### src/rtl/adc_spi_responder_pkg.sv
// Shared constants and types for the ADC128S022 SPI responder.
// Package: adc_spi_pkg
//   ADC_NCH, ADC_DW, ADC_FRAME_BITS, ADC_SYNC_STAGES : default geometry
//   adc_sample_t     : one ADC sample word
//   adc_resp_state_t : responder frame state
package adc_spi_pkg;

  localparam int ADC_NCH         = 8;
  localparam int ADC_DW          = 12;
  localparam int ADC_FRAME_BITS  = 16;
  localparam int ADC_SYNC_STAGES = 2;

  typedef logic [ADC_DW-1:0] adc_sample_t;

  typedef enum logic [1:0] {
    IDLE,
    ACTIVE,
    DONE,
    WAIT_IDLE
  } adc_resp_state_t;

endpackage

### src/rtl/adc_spi_responder_if.sv
// SPI link between an ADC master and the responder.
// Signals:
//   sclk : SPI clock, idles high (master -> responder)
//   cs_b : frame select, active low (master -> responder)
//   din  : channel address bits (master -> responder)
//   dout : serial sample, MSB first (responder -> master)
// Modports: master (drives sclk/cs_b/din), slave (drives dout).
interface adc_spi_responder_if;

  logic sclk;
  logic cs_b;
  logic din;
  logic dout;

  modport master (
    output sclk,
    output cs_b,
    output din,
    input  dout
  );

  modport slave (
    input  sclk,
    input  cs_b,
    input  din,
    output dout
  );

endinterface

### src/rtl/adc_spi_responder_sync.sv
// spi_edge_sync: multi-flop synchronizer for one asynchronous input, with
// single-cycle rise/fall pulses derived from the synced value and its
// previous value.
// Ports:
//   clk  : system clock
//   d    : asynchronous input
//   q    : synchronized level
//   rise : one-clk pulse on a synced 0->1 transition
//   fall : one-clk pulse on a synced 1->0 transition
// The synchronizer flops carry data only and are never reset: they keep
// tracking the pin through reset, so the level is valid as soon as reset
// is released.
module spi_edge_sync #(
  parameter int SYNC_STAGES = 2
) (
  input  logic clk,
  input  logic d,
  output logic q,
  output logic rise,
  output logic fall
);

  logic [SYNC_STAGES-1:0] sync_p0;
  logic                   q_p1;

  always_ff @(posedge clk) begin
    sync_p0[0] <= d;
    for (int i = 1; i < SYNC_STAGES; i++) begin
      sync_p0[i] <= sync_p0[i-1];
    end
    q_p1 <= sync_p0[SYNC_STAGES-1];
  end

  assign q    = sync_p0[SYNC_STAGES-1];
  assign rise =  q & ~q_p1;
  assign fall = ~q &  q_p1;

endmodule

### src/rtl/adc_spi_responder.sv
// adc_spi_responder: ADC side of the ADC128S022 SPI frame.
// Oversamples sclk/cs_b/din in the clk domain, captures the 3-bit channel
// address on sclk rises 3..5 and shifts out, MSB first behind leading zeros,
// the sample of the channel addressed in the previous frame.
// Ports:
//   clk        : system clock, at least 8x sclk
//   reset_b    : synchronous active-low reset
//   spi        : SPI link (slave modport: sclk, cs_b, din in; dout out)
//   ch_data    : flat sample bus, channel n = ch_data[n*DW +: DW]
//   frame_done : one-clk pulse after a complete frame commits its address
//   cur_ch     : channel whose sample goes out in the next frame
//   short_err  : sticky aborted-frame flag        (ADC_RESP_ERR_EN only)
//   frame_cnt  : wrapping completed-frame counter (ADC_RESP_ERR_EN only)
// Optional feature macro: ADC_RESP_ERR_EN adds short_err and frame_cnt.
module adc_spi_responder
  import adc_spi_pkg::*;
#(
  parameter int NCH         = ADC_NCH,
  parameter int DW          = ADC_DW,
  parameter int FRAME_BITS  = ADC_FRAME_BITS,
  parameter int SYNC_STAGES = ADC_SYNC_STAGES
) (
  input  logic                     clk,
  input  logic                     reset_b,
  adc_spi_responder_if.slave       spi,
  input  logic [NCH*DW-1:0]        ch_data,
  output logic                     frame_done,
  output logic [$clog2(NCH)-1:0]   cur_ch
`ifdef ADC_RESP_ERR_EN
  ,
  output logic                     short_err,
  output logic [15:0]              frame_cnt
`endif
);

  localparam int AW = $clog2(NCH);
  localparam int CW = $clog2(FRAME_BITS + 1);

  // Address bits arrive on these 1-based sclk rises (ADD2, ADD1, ADD0).
  localparam int ADD2_RISE = 3;

  adc_resp_state_t        state;
  logic [FRAME_BITS-1:0]  shift;
  logic [CW-1:0]          rise_cnt;
  logic [2:0]             addr;
  logic                   done_pend;

  logic sclk_rise, sclk_fall, sclk_level_unused;
  logic cs_s, cs_rise, cs_fall;
  logic [SYNC_STAGES-1:0] din_sync_p0;
  logic                   din_s;
  logic [FRAME_BITS-1:0]  load_word;

  function automatic logic [AW-1:0] clamp_ch(input logic [2:0] a);
    if (int'(a) >= NCH) return AW'(NCH - 1);
    return AW'(a);
  endfunction

  // ---- input synchronizers ----
  // Only sclk edges matter; its synced level is deliberately left unused.
  spi_edge_sync #(.SYNC_STAGES(SYNC_STAGES)) u_sclk_sync (
    .clk  (clk),
    .d    (spi.sclk),
    .q    (sclk_level_unused),
    .rise (sclk_rise),
    .fall (sclk_fall)
  );

  spi_edge_sync #(.SYNC_STAGES(SYNC_STAGES)) u_cs_sync (
    .clk  (clk),
    .d    (spi.cs_b),
    .q    (cs_s),
    .rise (cs_rise),
    .fall (cs_fall)
  );

  // din goes through the same depth as sclk so they stay aligned.
  always_ff @(posedge clk) begin
    din_sync_p0[0] <= spi.din;
    for (int i = 1; i < SYNC_STAGES; i++) begin
      din_sync_p0[i] <= din_sync_p0[i-1];
    end
  end
  assign din_s = din_sync_p0[SYNC_STAGES-1];

  assign load_word = {{(FRAME_BITS-DW){1'b0}}, ch_data[cur_ch*DW +: DW]};

  // dout is the MSB of the shift register; every non-shifting state keeps
  // the register cleared so dout idles low.
  assign spi.dout = shift[FRAME_BITS-1];

  // ---- frame state machine ----
  always_ff @(posedge clk) begin
    if (!reset_b) begin
      state      <= IDLE;
      shift      <= '0;
      rise_cnt   <= '0;
      addr       <= '0;
      cur_ch     <= '0;
      done_pend  <= 1'b0;
      frame_done <= 1'b0;
    end else begin
      frame_done <= done_pend;
      done_pend  <= 1'b0;
      unique case (state)
        IDLE: begin
          shift <= '0;
          if (cs_fall) begin
            // ch_data is sampled here only; later changes miss this frame.
            shift    <= load_word;
            rise_cnt <= '0;
            addr     <= '0;
            state    <= ACTIVE;
          end else if (!cs_s) begin
            // Came out of reset inside someone else's frame.
            state <= WAIT_IDLE;
          end
        end
        ACTIVE: begin
          if (cs_rise) begin
            shift <= '0;
            state <= IDLE;
          end else if (sclk_rise) begin
            rise_cnt <= rise_cnt + 1'b1;
            if (rise_cnt == CW'(ADD2_RISE - 1)) addr[2] <= din_s;
            if (rise_cnt == CW'(ADD2_RISE))     addr[1] <= din_s;
            if (rise_cnt == CW'(ADD2_RISE + 1)) addr[0] <= din_s;
            if (rise_cnt == CW'(FRAME_BITS - 1)) begin
              cur_ch    <= clamp_ch(addr);
              done_pend <= 1'b1;
              shift     <= '0;
              state     <= DONE;
            end
          end else if (sclk_fall && rise_cnt != '0) begin
            // The fall before the first rise is the idle-high sclk
            // entering the frame, not a data fall.
            shift <= {shift[FRAME_BITS-2:0], 1'b0};
          end
        end
        DONE: begin
          shift <= '0;
          if (cs_rise) state <= IDLE;
        end
        WAIT_IDLE: begin
          shift <= '0;
          if (cs_s) state <= IDLE;
        end
        default: begin
          shift <= '0;
          state <= IDLE;
        end
      endcase
    end
  end

`ifdef ADC_RESP_ERR_EN
  // ---- error / statistics ----
  always_ff @(posedge clk) begin
    if (!reset_b) begin
      short_err <= 1'b0;
      frame_cnt <= '0;
    end else begin
      if (state == ACTIVE && cs_rise) short_err <= 1'b1;
      if (frame_done)                 frame_cnt <= frame_cnt + 16'd1;
    end
  end
`endif

endmodule

### src/flat_wrapper.sv
// flat-port wrapper written by rule: the top's interface ports become plain ports
module adc_spi_responder_flat import adc_spi_pkg::*;
#(
  parameter int NCH         = ADC_NCH,
  parameter int DW          = ADC_DW,
  parameter int FRAME_BITS  = ADC_FRAME_BITS,
  parameter int SYNC_STAGES = ADC_SYNC_STAGES
)
  (clk, reset_b, ch_data, frame_done, cur_ch, spi_sclk, spi_cs_b, spi_din, spi_dout);
  adc_spi_responder_if spi_i ();
  input  logic clk;
  input  logic reset_b;
  input  logic [NCH*DW-1:0] ch_data;
  output logic frame_done;
  output logic [$clog2(NCH)-1:0] cur_ch;
  input wire logic [$bits(spi_i.sclk)-1:0] spi_sclk;
  input wire logic [$bits(spi_i.cs_b)-1:0] spi_cs_b;
  input wire logic [$bits(spi_i.din)-1:0] spi_din;
  output wire logic [$bits(spi_i.dout)-1:0] spi_dout;
  assign spi_i.sclk = spi_sclk;
  assign spi_i.cs_b = spi_cs_b;
  assign spi_i.din = spi_din;
  assign spi_dout = spi_i.dout;
  adc_spi_responder #(.NCH(NCH), .DW(DW), .FRAME_BITS(FRAME_BITS), .SYNC_STAGES(SYNC_STAGES)) u_core (.clk(clk), .reset_b(reset_b), .spi(spi_i), .ch_data(ch_data), .frame_done(frame_done), .cur_ch(cur_ch));
endmodule
### config.mk
export PLATFORM = asap7
export DESIGN_NAME = adc_spi_responder_flat
export DESIGN_NICKNAME = d
export VERILOG_FILES = /design/src/rtl/adc_spi_responder_pkg.sv /design/src/rtl/adc_spi_responder_if.sv /design/src/rtl/adc_spi_responder_sync.sv /design/src/rtl/adc_spi_responder.sv /design/src/flat_wrapper.sv
export SDC_FILE = /design/constraint.sdc
export NUM_CORES = 1
export LEC_CHECK = 0
export BUFFER_PORTS_ARGS = -buffer_cell BUFx2_ASAP7_75t_R
export CORE_ASPECT_RATIO = 1.1
export CORE_MARGIN = 2.5
export CORE_UTILIZATION = 52
export CORNER = BC
export DETAILED_ROUTE_END_ITERATION = 12
export PLACE_DENSITY = 0.84
export SLEW_MARGIN = 25
export SYNTH_ARGS = -nofsm -noshare
export SYNTH_HDL_FRONTEND = slang
export SYNTH_SLANG_ARGS = --single-unit
### constraint.sdc
# times in ps, capacitances in fF
create_clock -name clk -period 280 [get_ports clk]
set_clock_uncertainty 10 [all_clocks]
set_input_delay 28 -clock clk [delete_from_list [all_inputs] [get_ports clk]]
set_output_delay 28 -clock clk [all_outputs]
set_load 1 [all_outputs]
### asap7_excerpts/config.mk
# Excerpt of asap7/config.mk
# A value set with ?= is a default, which the design's own settings replace.
export DONT_USE_CELLS          = *x1p*_ASAP7* *xp*_ASAP7*
export DONT_USE_CELLS          += SDF* ICG*
export MIN_ROUTING_LAYER       ?= M2
export MIN_CLK_ROUTING_LAYER   ?= M4
export MAX_ROUTING_LAYER       ?= M7
### asap7_excerpts/tech.lef
# Excerpt of asap7/lef/asap7_tech_1x_201209.lef
LAYER M1
  TYPE ROUTING ;
  DIRECTION VERTICAL ;
  PITCH 0.036 ;
  WIDTH 0.018 ;
END M1
LAYER M2
  TYPE ROUTING ;
  DIRECTION HORIZONTAL ;
  WIDTH 0.018 ;
  PITCH 0.045 0.036 ;
END M2
LAYER M3
  TYPE ROUTING ;
  DIRECTION VERTICAL ;
  PITCH 0.036 ;
  WIDTH 0.018 ;
END M3
LAYER M4
  TYPE ROUTING ;
  DIRECTION HORIZONTAL ;
  PITCH 0.048 ;
  WIDTH 0.024 ;
END M4
LAYER M5
  TYPE ROUTING ;
  DIRECTION VERTICAL ;
  PITCH 0.048 ;
  WIDTH 0.024 ;
END M5
LAYER M6
  TYPE ROUTING ;
  DIRECTION HORIZONTAL ;
  PITCH 0.064 ;
  WIDTH 0.032 ;
END M6
LAYER M7
  TYPE ROUTING ;
  DIRECTION VERTICAL ;
  PITCH 0.064 ;
  WIDTH 0.032 ;
  TYPE ROUTING ;
  DIRECTION VERTICAL ;
END M7
# Excerpt of asap7/lef/asap7sc7p5t_28_R_1x_220121a.lef
SITE asap7sc7p5t
  CLASS CORE ;
  SIZE 0.054 BY 0.270 ;
END asap7sc7p5t
### asap7_excerpts/setRC.tcl
# Excerpt of asap7/setRC.tcl
# Resistance in kohm and capacitance in fF, per um of wire. Final timing uses extracted values instead.
set_layer_rc -layer M2 -resistance 4.62311E-02 -capacitance 1.84542E-01
set_layer_rc -layer M3 -resistance 3.63251E-02 -capacitance 1.53955E-01
set_layer_rc -layer M4 -resistance 2.03083E-02 -capacitance 1.89434E-01
set_layer_rc -layer M5 -resistance 1.93005E-02 -capacitance 1.71593E-01
set_layer_rc -layer M6 -resistance 1.18619E-02 -capacitance 1.76146E-01
set_layer_rc -layer M7 -resistance 1.25311E-02 -capacitance 1.47030E-01
set_wire_rc -signal -resistance 3.23151E-02 -capacitance 1.73323E-01
set_wire_rc -clock -resistance 5.13971E-02 -capacitance 1.44549E-01
### asap7_excerpts/cells.lib
/* Excerpt of the cell library that the flow read, with its values unchanged. It holds, for a
   selection of cell families, the type with the most instances after synthesis of the first run.
   Some cells of the worst setup path after layout of the first run are included. Delay tables are
   given for some arcs of that path, cut to the rows and columns near its slews and loads. Of an
   arc's conditions, only those that set its delay on the path are kept. Units and nominal
   conditions, the same in each file, are given once. Other cells, attributes and tables are
   omitted. */
/* asap7/lib/NLDM/asap7sc7p5t_AO_RVT_FF_nldm_211120.lib.gz */
library (asap7sc7p5t_AO_RVT_FF_nldm_211120) {
  delay_model : table_lookup;
  capacitive_load_unit (1,ff);
  leakage_power_unit : "1pW";
  time_unit : "1ps";
  voltage_unit : "1V";
  input_threshold_pct_fall : 50;
  input_threshold_pct_rise : 50;
  nom_temperature : 0;
  nom_voltage : 0.77;
  output_threshold_pct_fall : 50;
  output_threshold_pct_rise : 50;
  slew_lower_threshold_pct_fall : 10;
  slew_lower_threshold_pct_rise : 10;
  slew_upper_threshold_pct_fall : 90;
  slew_upper_threshold_pct_rise : 90;
  operating_conditions (PVT_0P77V_0C) {
    process : 1;
    temperature : 0;
    voltage : 0.77;
  }
  lu_table_template (delay_template_7x7_x1) {
    variable_1 : input_net_transition;
    variable_2 : total_output_net_capacitance;
  }
  cell (AOI221x1_ASAP7_75t_R) {
    area : 0.20412;
    pin (Y) {
      direction : output;
      function : "(!A1 * !B1 * !C) + (!A1 * !B2 * !C) + (!A2 * !B1 * !C) + (!A2 * !B2 * !C)";
      timing () {
        related_pin : "B1";
        timing_sense : negative_unate;
        timing_type : combinational;
        when : "(A1 * !A2 * B2 * !C)";
        cell_rise (delay_template_7x7_x1) {
          index_1 ("10, 20, 40");
          index_2 ("0.72, 1.44");
          values ( \
            "10.6883, 13.521", \
            "12.5354, 15.7344", \
            "15.1221, 18.9348" \
          );
        }
      }
    }
    pin (A1) {
      direction : input;
      capacitance : 0.975663;
    }
    pin (A2) {
      direction : input;
      capacitance : 0.929709;
    }
    pin (B1) {
      direction : input;
      capacitance : 0.978058;
    }
    pin (B2) {
      direction : input;
      capacitance : 0.937198;
    }
    pin (C) {
      direction : input;
      capacitance : 0.953341;
    }
  }
}
/* asap7/lib/NLDM/asap7sc7p5t_INVBUF_RVT_FF_nldm_220122.lib.gz */
library (asap7sc7p5t_INVBUF_RVT_FF_nldm_211120) {
  lu_table_template (delay_template_7x7_x1) {
    variable_1 : input_net_transition;
    variable_2 : total_output_net_capacitance;
  }
  cell (BUFx3_ASAP7_75t_R) {
    area : 0.08748;
    pin (Y) {
      direction : output;
      function : "A";
      timing () {
        related_pin : "A";
        timing_sense : positive_unate;
        timing_type : combinational;
        cell_rise (delay_template_7x7_x1) {
          index_1 ("10, 20, 40");
          index_2 ("23.04, 46.08, 92.16");
          values ( \
            "33.2555, 53.6453, 94.3518", \
            "35.9459, 56.3511, 97.0527", \
            "39.6587, 60.0748, 100.767" \
          );
        }
      }
    }
    pin (A) {
      direction : input;
      capacitance : 0.693513;
    }
  }
  cell (INVx1_ASAP7_75t_R) {
    area : 0.04374;
    leakage_power () {
      value : 32.6162;
    }
    pin (Y) {
      direction : output;
      function : "!A";
    }
    pin (A) {
      direction : input;
      capacitance : 0.683716;
    }
  }
}
/* asap7/lib/NLDM/asap7sc7p5t_OA_RVT_FF_nldm_211120.lib.gz */
library (asap7sc7p5t_OA_RVT_FF_nldm_211120) {
  cell (OA211x2_ASAP7_75t_R) {
    area : 0.11664;
    leakage_power () {
      value : 109.87;
    }
    pin (Y) {
      direction : output;
      function : "(A1 * B * C) + (A2 * B * C)";
    }
    pin (A1) {
      direction : input;
      capacitance : 0.541166;
    }
    pin (A2) {
      direction : input;
      capacitance : 0.570419;
    }
    pin (B) {
      direction : input;
      capacitance : 0.437017;
    }
    pin (C) {
      direction : input;
      capacitance : 0.447261;
    }
  }
}
/* asap7/lib/NLDM/asap7sc7p5t_SIMPLE_RVT_FF_nldm_211120.lib.gz */
library (asap7sc7p5t_SIMPLE_RVT_FF_nldm_250407) {
  lu_table_template (delay_template_7x7) {
    variable_1 : input_net_transition;
    variable_2 : total_output_net_capacitance;
  }
  cell (NAND2x1_ASAP7_75t_R) {
    area : 0.08748;
    cell_leakage_power : 73.0228;
    leakage_power () {
      value : 73.0228;
    }
    pin (Y) {
      direction : output;
      function : "(!A) + (!B)";
    }
    pin (A) {
      direction : input;
      capacitance : 1.07898;
    }
    pin (B) {
      direction : input;
      capacitance : 1.08055;
    }
  }
  cell (OR3x1_ASAP7_75t_R) {
    area : 0.08748;
    pin (Y) {
      direction : output;
      function : "(A) + (B) + (C)";
      timing () {
        related_pin : "B";
        timing_sense : positive_unate;
        timing_type : combinational;
        cell_fall (delay_template_7x7) {
          index_1 ("20, 40");
          index_2 ("0.72, 1.44");
          values ( \
            "22.4748, 25.0305", \
            "25.9875, 28.6273" \
          );
        }
      }
    }
    pin (A) {
      direction : input;
      capacitance : 0.653695;
    }
    pin (B) {
      direction : input;
      capacitance : 0.613187;
    }
    pin (C) {
      direction : input;
      capacitance : 0.646268;
    }
  }
}
/* asap7/lib/NLDM/asap7sc7p5t_SEQ_RVT_FF_nldm_220123.lib */
library (asap7sc7p5t_SEQ_RVT_FF_nldm_220123) {
  lu_table_template (delay_template_7x7) {
    variable_1 : input_net_transition;
    variable_2 : total_output_net_capacitance;
  }
  cell (DFFHQNx1_ASAP7_75t_R) {
    area : 0.2916;
    leakage_power () {
      value : 150.698;
    }
    pin (QN) {
      direction : output;
      function : "IQN";
      timing () {
        related_pin : "CLK";
        timing_sense : non_unate;
        timing_type : rising_edge;
        cell_rise (delay_template_7x7) {
          index_1 ("20, 40");
          index_2 ("1.44, 2.88, 5.76");
          values ( \
            "41.225, 46.6707, 55.7888", \
            "44.9369, 50.3807, 59.4977" \
          );
        }
      }
    }
    pin (CLK) {
      direction : input;
      capacitance : 0.52201;
    }
    pin (D) {
      direction : input;
      capacitance : 0.62135;
    }
    ff (IQN,IQNN) {
      clocked_on : "CLK";
      next_state : "!D";
    }
  }
}
# Use of the excerpt's cells after synthesis of the first run
synth_cell_usage:
  columns: ["cell", "count", "area_um2"]
  rows:
  - ["NAND2x1", 52, 4.549]
  - ["DFFHQNx1", 39, 11.372]
  - ["OA211x2", 33, 3.849]
  - ["INVx1", 20, 0.875]
  - ["OR3x1", 13, 1.137]
  - ["AOI221x1", 11, 2.245]
  - ["BUFx3", 9, 0.787]
  - ["types not in the excerpt (27)", 148, 16.388]
  - ["all cells", 325, 41.203]

# Slew, load and delay along the final worst setup path of the first run
# With extracted wires. A load is pins plus wire; the timer also models wire resistance, so a delay can differ from the table's value at that load.
layout_launch:
  path_kind: "register to register"
  launch_clk_at_ps: 37.9
layout_arcs:
  columns: ["cell", "pins", "edges", "wire_delay_in_ps", "in_slew_ps", "load_cap_fF", "cell_delay_ps"]
  rows:
  - ["DFFHQNx1", "CLK->QN", "rise->rise", 0.0, 24.3, 2.09, 44.4]
  - ["BUFx3", "A->Y", "rise->rise", 0.1, 21.4, 46.74, 47.9]
  - ["OR2x2", "A->Y", "rise->rise", 15.1, 115.3, 0.56, 30.4]
  - ["OA211x2", "B->Y", "rise->rise", 0.0, 8.5, 1.24, 20.3]
  - ["AOI211x1", "B->Y", "rise->fall", 0.1, 10.2, 1.01, 8.9]
  - ["OR3x1", "B->Y", "fall->fall", 0.1, 21.4, 1.09, 24.0]
  - ["AOI221x1", "B1->Y", "fall->rise", 0.1, 11.5, 0.81, 11.3]
layout_capture:
  arrival_ps: 240.7
  t_required_ps: 296.9
  setup_slack_ps: 56.2

==> results of run 1 <==
-- worst min path at each step --
stage	startpoint	slack, ps	to
after detailed placement	u_core.u_sclk_sync.sync_p0[0]	19	u_core.u_sclk_sync.sync_p0[1]
after global placement	u_core.u_cs_sync.sync_p0[0]	18	u_core.u_cs_sync.sync_p0[1]
final	reset_b	3	u_core.rise_cnt[2]
after global routing	reset_b	2	u_core.rise_cnt[2]
after floorplan	spi_din	9	u_core.din_sync_p0[0]
after CTS	reset_b	3	u_core.rise_cnt[2]
-- registers in the layout (all words and copies together), names as in the netlist --
register,cells
u_core.u_sclk_sync.sync_p0,2
u_core.u_cs_sync.sync_p0,2
u_core.rise_cnt,5
u_core.done_pend,1
u_core.u_cs_sync.q_p1,1
u_core.state,2
u_core.addr,3
u_core.cur_ch,3
u_core.shift,16
u_core.u_sclk_sync.q_p1,1
u_core.din_sync_p0,2
u_core.frame_done,1
-- cell families (layout without fill, tap and decap cells) --
logic type	count (synthesis)	count (layout)	share of synthesized area, %
and+or+nand+nor	126	126	28.3
xor gates and xnor gates	2	2	0.778
adders and majority gates	1	1	0.318
DFF	39	39	27.6
buffers and inverters	51	153	8.74
AOI/OAI and AO/OA	106	106	34.3
-- per-stage QoR --
step	setup slack, ps	cell area (um2)	hold WS (ps)	instances
2_1_floorplan	80.2	41.2	8.80	325
3_3_place_gp	65.7	48.9	18.3	476
3_5_place_dp	62.3	48.9	18.5	476
4_1_cts	61.2	50.3	2.52	493
5_1_grt	48.1	50.3	1.69	493
6_report	56.2	50.3	2.99	493
-- final cells by class --
cell class,count,area share [%]
Tap cell,66,3.82
Clock buffer,8,1.48
Sequential cell,39,22.6
Timing Repair Buffer,120,17.7
Inverter,25,2.32
Multi-Input combinational cell,235,52.1
-- layer usage --
| metal | part of all wire [%] | vias to the layer above |
|---|---|---|
| M4 | 14 | 91 |
| M7 | 0 | - |
| M1 | - | 1385 |
| M2 | 30 | 1757 |
| M3 | 42 | 253 |
| M6 | 0 | 0 |
| M5 | 13 | 0 |
-- power breakdown --
part	internal, mW	leakage, nW	total, mW	switching, mW
logic	0.0661	23.8	0.124	0.0574
registers	0.224	6.29	0.234	0.0106
clock network	0.0573	0.533	0.126	0.0688
total	0.347	30.6	0.484	0.137
-- worst max-delay path, cell delays in order (launching register included) --
cell,delay [ps]
DFFHQNx1,44
BUFx3,48
OR2x2,30
OA211x2,20
AOI211x1,9
OR3x1,24
AOI221x1,11
-- placed cells by master (no fill, tap or decap) --
cell	n
AND2x2	17
BUFx3	5
AO21x1	18
BUFx2	121
OR2x2	13
DFFHQNx1	39
AND5x1	2
AO31x2	1
AO32x1	1
AND3x1	7
BUFx12	1
NOR3x1	2
NAND2x2	2
OR3x2	2
AND4x1	1
INVx1	20
AOI211x1	15
OAI21x1	3
AND4x2	3
AO33x2	10
MAJx2	1
AOI21x1	7
OA21x2	6
BUFx6f	1
INVx2	5
OA211x2	33
AO211x2	1
AOI221x1	11
XNOR2x2	2
OR3x1	13
NOR2x1	6
AND3x4	1
NAND2x1	52
OR4x1	5
-- repair_timing --
action,CTS,global route
setup buffers,0,0
endpoints found under the hold margin,3,0
hold buffers,9,0
==> run_results.csv, run 1 <==
group,metric,value,unit
run_status,status,"completed",
synthesis,synthArstFlopShare,0,%
detailed_routing,drc,0,
clocking,htreeDepth,2,
clocking,cts_root_buf,"BUFx2",
hold_path,hold_depth,2,
synthesis,synth_cells,325,
global_routing,grt_pass1_vias,3350,
synthesis,synth_fp_nets,426,
synthesis,yosysTopAreaCellShare,27.6,%
clocking,clock_latency,39,ps
critical_path,cp_max_fo,51,
synthesis,yosys_warnings,1,
power_and_ir_drop,p_total,0.484,mW
detailed_routing,drt_wl_total,1100,um
final_layout,fillers,432,
critical_path,rrSetupSlack,56,ps
timing,maxSlewViolCount,0,
global_routing,grt-ovfl-total,0,
detailed_routing,avgRoutedWirePerCell,2.23,um
detailed_routing,dr_total_vias,3486,
detailed_routing,ant_nets,0,
timing,final-setup-viol-count,0,
detailed_routing,wl_m3,466,um
power_and_ir_drop,vdd_drop_max,3620,uV
synthesis,ys.flop_type,"DFFHQNx1",
detailed_routing,firstDrtPassIters,4,
global_routing,grt_start_max_net_pins,52,
floorplanning,start_util,54.9,%
synthesis,synth_most_common_cell,"NAND2x1",
final_layout,insertedDiodeCount,0,
global_routing,grt.m3_usage,11.5,%
detailed_routing,drtIter0Drc,101,
timing,period_needed,224,ps
floorplanning,pin_count,106,
synthesis,synth_area_leader_cell,"DFFHQNx1",
synthesis,synth.area.top_cells,"DFFHQNx1, NAND2x1, OA211x2",
detailed_routing,wl_m4,155,um
critical_path,critical_path_class,"reg -> reg",
final_layout,syn_to_final_growth,22.2,%
synthesis,syn_area,41.2,um2
synthesis,yosysSeqAreaShare,27.6,%
hold_path,holdCritPathClass,"in -> reg",
critical_path,required,297,ps
final_layout,final_util,67.1,%
synthesis,syn_area_per_cell,0.127,um2
synthesis,ys_top_cells_by_count,"NAND2x1, DFFHQNx1, OA211x2",
global_routing,busiest_layer,"M2",
synthesis,ys_ff_latch,39,
clocking,cts_tree,"built",
critical_path,start_kind,"flop",
timing,hold_viol_final,0,
timing,timing.fmax,4470,MHz
critical_path,r2r-start,"u_core.cur_ch[0]",
global_routing,grt_usage,6.60,%
power_and_ir_drop,p_per_area,9610,nW/um2
global_routing,grt_pass1_wl,1670,um
timing,final.setup.tns,0,ps
final_layout,drive_gt1_share,52.7,%
timing,rsz0062_at_grt,"no",
place,place_congestion,0.548,
critical_path,crit_arrival,241,ps
global_routing,m2_usage,12.3,%
floorplanning,dieArea,193,um2
final_layout,layout.nets,527,
clocking,cts_buffers,5,
detailed_routing,viasPerCell,7.07,
timing,period_share,79.9,%
critical_path,critPathCapture,"u_core.shift[3]",
critical_path,startpoint,"u_core.cur_ch[0]",
timing,worstMarginPinSlew,122,ps
detailed_routing,m2_length,332,um
clocking,clk_pin_slew,24,ps
final_layout,multiInputGateArea,26.2,um2
place,place_hpwl,888,um
final_layout,seq_area,11.4,um2
critical_path,rr_worst_depth,6,
clocking,cts.sinks,39,
job,maxCapViolations,0,
timing,maxSlewHeadroom,61.9,%
clocking,cts_resized,0,
floorplanning,die_width,13.5,um
floorplanning,rows,33,
synthesis,synth_cell_types,34,
critical_path,cp-end-kind,"flop",
clocking,cts_buffer_depth,2,
floorplanning,die_y,14.3,um
power_and_ir_drop,p_leak,30.6,nW
critical_path,r2r-end,"u_core.shift[3]",
place,numPortBuffers,105,
global_routing,grt_use_m4,4.16,%
floorplanning,core,75.1,um2
Note: power is estimated with default switching activity, not from simulation.
==> inputs of run 2 (changes only) <==
ABC_AREA = 1   (was unset)
CORE_UTILIZATION = 49   (was 52)
PLACE_DENSITY = 0.81   (was 0.84)
clock period = 185 ps   (was 280 ps; I/O delays follow)
==> run 2 against run 1 <==
  * The flow now finishes with violations (setup timing)
  * Die area rose by 17%
  * Clock power rose by 38%
  * Area after synthesis rose by 20%
  * Utilization fell by 1.9 points
  * Count of clock-buffer cells in the layout did not move
  * Register-to-register slack got worse by 58 ps
  * Final area rose by 26%
  * Critical path depth rose by 3
  * Cell count rose by 31%
  * Worst setup slack got worse by 58 ps
  * Sequential power rose by 76%
  * Worst hold slack got worse by 1.2 ps
  * Critical path type unchanged
  * Largest cell class unchanged
  * Largest power group is now combinational cells
==> run_results.csv, run 2 <==
group,metric,value,unit
floorplanning,start_util,50.7,%
final_layout,max_flop_register,"u_core.shift",
timing,final-setup-viol-count,1,
detailed_routing,dr_total_vias,4094,
synthesis,yosysSeqAreaShare,23.0,%
global_routing,grt_pass1_vias,4122,
run_status,violations,"setup timing",
timing,hold_viol_final,0,
detailed_routing,viasPerCell,6.32,
floorplanning,pin_count,106,
global_routing,grt_start_max_net_pins,26,
timing,timing.fmax,5350,MHz
power_and_ir_drop,vdd_drop_max,10200,uV
critical_path,start_kind,"flop",
critical_path,r2r-start,"u_core.state[0]",
clocking,htreeDepth,2,
critical_path,r2r-end,"u_core.shift[11]",
hold_path,hold_depth,4,
clocking,cts_root_buf,"BUFx2",
power_and_ir_drop,switching_share,41.0,%
critical_path,required,206,ps
clocking,clock_latency,40,ps
synthesis,synth.area.top_cells,"OAI21x1, DFFHQNx1, NOR2x1",
synthesis,synth_cell_types,24,
power_and_ir_drop,pwr-share-comb,53.8,%
synthesis,yosys_warnings,1,
detailed_routing,avgRoutedWirePerCell,1.88,um
floorplanning,die_width,14.6,um
power_and_ir_drop,power.net_switching,0.520,mW
global_routing,grt_pass1_wl,1920,um
clocking,cts_tree,"built",
place,dpl_cell_area,61.7,um2
timing,period_share,101,%
power_and_ir_drop,p_per_area,20000,nW/um2
power_and_ir_drop,seqPwrFrac,32.5,%
final_layout,final_cell_mix,"BUFx2, OAI21x1, NOR2x1",
hold_path,hp-start,"spi_sclk",
floorplanning,dieArea,227,um2
job,maxCapViolations,0,
synthesis,synth_compound_area_share,38.0,%
timing,worstMarginPinSlew,72.5,ps
timing,maxSlewViolCount,0,
place,numPortBuffers,105,
synthesis,synth_most_common_cell,"OAI21x1",
run_status,status,"complete, but fails checks",
global_routing,grt_usage,6.48,%
detailed_routing,drtIter0Drc,76,
timing,period_needed,187,ps
place,place_hpwl,1060,um
critical_path,rr_worst_depth,9,
detailed_routing,firstDrtPassIters,4,
synthesis,syn_area_per_cell,0.115,um2
synthesis,ys_top_cells_by_count,"OAI21x1, NOR2x1, INVx1",
timing,rsz0062_at_grt,"yes",
critical_path,rrSetupSlack,-2,ps
final_layout,fillers,530,
critical_path,cp_max_fo,6,
final_layout,drive_gt1_share,36.5,%
detailed_routing,ant_nets,0,
critical_path,crit_arrival,207,ps
timing,fin_ws,-1.81,ps
hold_path,holdCritPathClass,"in -> reg",
final_layout,final_common_cell,"BUFx2",
synthesis,synth_fp_nets,532,
place,place_ws,-8.12,ps
power_and_ir_drop,internal-power,0.748,mW
synthesis,synth_fa_ha_area_share,0,%
final_layout,final_util,65.1,%
final_layout,largestRegisters,"u_core.shift x16, u_core.rise_cnt x5",
critical_path,crit_path_frequent_cell,"NOR2x2",
synthesis,synthSimpleGateAreaFrac,29.4,%
synthesis,synth-xor-area-share,0,%
synthesis,ys.flop_type,"DFFHQNx1",
power_and_ir_drop,p_clk_share,13.7,%
critical_path,crit_chain,"INVx3 -> NAND2x2 -> NOR2x2 -> NAND2x2 -> NOR2x2 -> BUFx6f -> OAI21x1 -> NAND2x1 -> NOR2x2",
synthesis,synth_comb_area_leader,"compound AO/OA/AOI/OAI gates",
clocking,cts_buffers,5,
critical_path,critical_path_class,"reg -> reg",
floorplanning,die_y,15.5,um
clocking,cts_buffer_depth,2,
power_and_ir_drop,p_leak,41.8,nW
critical_path,cp_slowest_cell,"DFFHQNx2",
final_layout,fin_area,63.5,um2
timing,maxSlewHeadroom,77.3,%
floorplanning,rows,38,
global_routing,grt-ovfl-total,0,
synthesis,yosysTopAreaCellShare,26.4,%
clocking,cts.sinks,39,
synthesis,synth_cells,431,
synthesis,syn_area,49.5,um2
final_layout,insertedDiodeCount,0,
synthesis,synth_area_leader_cell,"OAI21x1",
detailed_routing,drt_wl_total,1220,um
final_layout,syn_to_final_growth,28.4,%
floorplanning,core,97.5,um2
place,place_congestion,0.546,
critical_path,cp-end-kind,"flop",
synthesis,ys_ff_latch,39,
synthesis,synthArstFlopShare,0,%
critical_path,critPathMaxStageDelay,48,ps
final_layout,layout.nets,672,
clocking,clk_pin_slew,27,ps
hold_path,hold-path-endpoint,"u_core.u_sclk_sync.sync_p0[0]",
detailed_routing,drc,0,
final_layout,largest_reg_flops,16,
power_and_ir_drop,p_total,1.27,mW
-- run 2: worst max-delay path: cells and delay by family (launching register included) --
family          cells  cell delay (ps)
flops               1               48
simple gates        6               78
buf+inv             2               28
compound gates      1               11
-- run 2: layout make-up --
| cell class | count | area, um2 | area share (%) |
|---|---|---|---|
| tap | 76 | 2.22 | 3.49 |
| sequential | 39 | 11.4 | 18.0 |
| timing repair buffer | 164 | 13.5 | 21.3 |
| clock buffer | 8 | 0.671 | 1.06 |
| multi-input combinational | 317 | 33.7 | 53.0 |
| inverter | 44 | 2.01 | 3.17 |
-- run 2: how the worst max path moves through the flow --
stage,slack [ps],from,end
floorplan,-27,u_core.rise_cnt[1],u_core.shift[10]
global route,-9,u_core.state[0],u_core.shift[11]
global placement,-4,u_core.state[0],u_core.state[0]
finish,-2,u_core.state[0],u_core.shift[11]
CTS,0.9,u_core.state[0],u_core.shift[11]
detailed placement,-8,u_core.state[0],u_core.shift[1]
-- run 2: cell families after synthesis --
group	after synthesis
AO/OA/AOI/OAI	164
buffers and inverters	75
flip-flops	39
AND/OR/NAND/NOR	153
-- run 2: through the flow --
stage                     instances  hold WS (ps)  TNS [ps]
after floorplan                 431        -0.698      -318
after global placement          627          10.4     -37.5
after detailed placement        627          10.5     -90.1
after CTS                       648         0.849         0
after global routing            648         0.958     -78.7
final                           648          1.75     -1.81
-- run 2: power groups by stage --
stage	registers (mW)	logic, mW	clock network, mW
2_1_floorplan	0.429	0.496	0
3_3_place_gp	0.428	0.647	0
3_5_place_dp	0.429	0.658	0
4_1_cts	0.412	0.683	0.175
5_1_grt	0.414	0.711	0.183
6_report	0.412	0.682	0.174
-- run 2: what timing repair did --
action                                 in CTS  in global routing
hold buffers                               11                  0
resized for setup                           2                  1
endpoints found under the hold margin       4                  0
setup endpoints to repair                  19                 20
setup buffers                               2                  0
pin swaps                                   1                  9
-- run 2: per-layer routing --
layer	global-route usage, %	wire, um
M6	0	0
M2	11.2	362
M7	0	0
M4	4.73	184
M3	11.8	536
M5	4.45	135
==> inputs of run 3 (changes only) <==
CORE_UTILIZATION = 50   (was 49)
PLACE_DENSITY = 0.82   (was 0.81)
SYNTH_HIERARCHICAL = 1   (was unset)
SYNTH_MINIMUM_KEEP_SIZE = 0   (was unset)
==> run 3 against run 2 <==
  * Worst setup slack worse by 8.9 ps
  * Cell count grew 5.4%
  * Routed wire length rose by 7.3%
  * First-iteration DRC count grew 7.9%
  * Clock power is 39% higher
  * Largest cell class unchanged
  * Synthesized cell count increased by 2.8%
  * Largest power group unchanged
  * Worst hold slack improved by 3.9 ps
  * The flow still finishes with violations (setup timing)
==> run_results.csv, run 3 <==
group,metric,value,unit
run_status,status,"complete, but fails checks",
run_status,violations,"setup timing",
final_layout,drive_gt1_share,43.0,%
critical_path,start_kind,"flop",
timing,final-setup-viol-count,24,
global_routing,grt_pass1_wl,2020,um
synthesis,yosysSeqAreaShare,22.1,%
synthesis,synthSimpleGateAreaFrac,32.1,%
detailed_routing,drc,0,
power_and_ir_drop,internal-power,0.813,mW
synthesis,synthArstFlopShare,0,%
synthesis,synth_fa_ha_area_share,0,%
global_routing,grt_pass1_vias,4220,
synthesis,ys.flop_type,"DFFHQNx1",
detailed_routing,avgRoutedWirePerCell,1.92,um
synthesis,yosys_warnings,35,
synthesis,synth_comb_area_leader,"compound AO/OA/AOI/OAI gates",
floorplanning,rows,38,
floorplanning,core,98.6,um2
critical_path,critical_path_class,"reg -> reg",
power_and_ir_drop,p_per_area,20200,nW/um2
detailed_routing,ant_nets,0,
final_layout,final_common_cell,"BUFx2",
power_and_ir_drop,vdd_drop_max,8390,uV
synthesis,synth-xor-area-share,0,%
final_layout,layout.nets,707,
synthesis,ys_top_cells_by_count,"OAI21x1, NOR2x1, INVx1",
final_layout,largest_reg_flops,16,
detailed_routing,viasPerCell,6.21,
floorplanning,pin_count,106,
detailed_routing,firstDrtPassIters,3,
final_layout,syn_to_final_growth,32.7,%
clocking,cts_tree,"built",
power_and_ir_drop,pwr-share-comb,53.0,%
timing,maxSlewHeadroom,78.8,%
detailed_routing,drt_wl_total,1310,um
timing,hold_viol_final,0,
power_and_ir_drop,switching_share,40.9,%
clocking,cts.sinks,39,
final_layout,fin_area,68.2,um2
synthesis,synth.area.top_cells,"DFFHQNx1, OAI21x1, NOR2x1",
critical_path,cp_max_fo,8,
detailed_routing,drtIter0Drc,82,
floorplanning,die_y,15.6,um
critical_path,cp-end-kind,"flop",
clocking,htreeDepth,2,
final_layout,fillers,471,
clocking,clock_latency,42,ps
place,dpl_cell_area,64.6,um2
hold_path,holdCritPathClass,"in -> reg",
detailed_routing,dr_total_vias,4244,
power_and_ir_drop,p_leak,45.3,nW
synthesis,synth_compound_area_share,35.2,%
global_routing,grt_usage,6.73,%
final_layout,largestRegisters,"u_core/shift x16, u_core/rise_cnt x5",
global_routing,grt-ovfl-total,0,
synthesis,synth_fp_nets,544,
place,place_congestion,0.554,
synthesis,synth_most_common_cell,"OAI21x1",
timing,period_needed,196,ps
timing,rsz0062_at_grt,"yes",
floorplanning,start_util,52.2,%
critical_path,required,207,ps
synthesis,syn_area,51.4,um2
timing,fin_ws,-10.7,ps
final_layout,max_flop_register,"u_core/shift",
job,maxCapViolations,0,
clocking,clk_pin_slew,32,ps
place,numPortBuffers,105,
power_and_ir_drop,seqPwrFrac,29.4,%
synthesis,syn_area_per_cell,0.116,um2
synthesis,synth_cells,443,
timing,period_share,106,%
floorplanning,dieArea,229,um2
final_layout,final_cell_mix,"BUFx2, OAI21x1, NOR2x1",
final_layout,final_util,69.2,%
synthesis,ys_ff_latch,39,
synthesis,synth_cell_types,26,
floorplanning,die_width,14.7,um
clocking,cts_buffers,5,
timing,maxSlewViolCount,0,
global_routing,grt_start_max_net_pins,28,
timing,timing.fmax,5110,MHz
timing,worstMarginPinSlew,68.0,ps
power_and_ir_drop,p_clk_share,17.6,%
place,place_hpwl,1090,um
power_and_ir_drop,power.net_switching,0.562,mW
final_layout,insertedDiodeCount,0,
clocking,cts_root_buf,"BUFx2",
synthesis,yosysTopAreaCellShare,22.1,%
synthesis,synth_area_leader_cell,"DFFHQNx1",
critical_path,crit_arrival,217,ps
clocking,cts_buffer_depth,2,
[run 3: cells by family after synthesis]
logic type	after synthesis
compound gates	162
simple gates	158
buf+inv	84
flops	39
[run 3: area by class of cell]
| cell class | count | area [um2] | area share, % |
|---|---|---|---|
| flip-flops and latches | 39 | 11.4 | 16.8 |
| clock inverters | 2 | 0.394 | 0.577 |
| well taps | 76 | 2.22 | 3.25 |
| multi-input cells | 320 | 35.2 | 51.6 |
| repair buffers | 187 | 15.5 | 22.8 |
| clock buffers | 6 | 0.802 | 1.18 |
| inverters | 53 | 2.62 | 3.85 |
[run 3: final timing paths]
| path | endpoint | cells after the start | slack, ps | start |
|---|---|---|---|---|
| worst max-delay path | u_core/shift[1] | 9 | -11 | u_core/state[0] |
| worst min-delay path | u_core/shift[8] | 7 | 6 | ch_data[8] |
| worst max register to register | u_core/shift[1] | 9 | -11 | u_core/state[0] |
| worst min register to register | u_core/din_sync_p0[1] | 1 | 20 | u_core/din_sync_p0[0] |
[run 3: metrics by stage]
stage | hold WS, ps | total power, mW | TNS, ps | cells | setup WS (ps)
global route | 6.70 | 1.42 | -314 | 683 | -16.5
global placement | 10.3 | 1.08 | -114 | 653 | -8.90
finish | 5.67 | 1.38 | -157 | 683 | -10.7
detailed placement | 10.4 | 1.09 | -206 | 653 | -14.0
CTS | 4.68 | 1.36 | -108 | 679 | -8.48
floorplan | -0.698 | 0.930 | -278 | 443 | -22.9
[run 3: critical path: stages (launching register included)]
cell and delay (ps):
DFFHQNx2 56, INVx5 7, NAND2x2 15, NOR2x2 16, NAND2x2 18, NOR2x2 11, NOR2x2 11, BUFx6f 17
OAI21x1 11, NOR2x2 9
[run 3: power groups by stage]
stage / logic [mW] / clock network, mW / registers [mW]
2_1_floorplan: 0.530 / 0 / 0.400
3_3_place_gp: 0.665 / 0 / 0.414
3_5_place_dp: 0.673 / 0 / 0.415
4_1_cts: 0.710 / 0.243 / 0.404
5_1_grt: 0.756 / 0.252 / 0.408
6_report: 0.728 / 0.242 / 0.405
[run 3: per-layer routing]
metal  wire length (um)  vias up  global-route usage [%]
M1                    -     1755                       -
M2                  393     2157                    12.0
M3                  609      249                    12.9
M4                  191       83                    4.85
M5                  114        0                    3.47
M6                    0        0                       0
M7                    0        -                       0
[run 3: repair_timing]
item	in CTS	in global routing
hold endpoints to repair	8	0
pin swaps	4	11
setup buffers	4	3
hold buffers	14	0
cloned	0	1
resized for setup	7	8
endpoints found under the setup margin	26	30
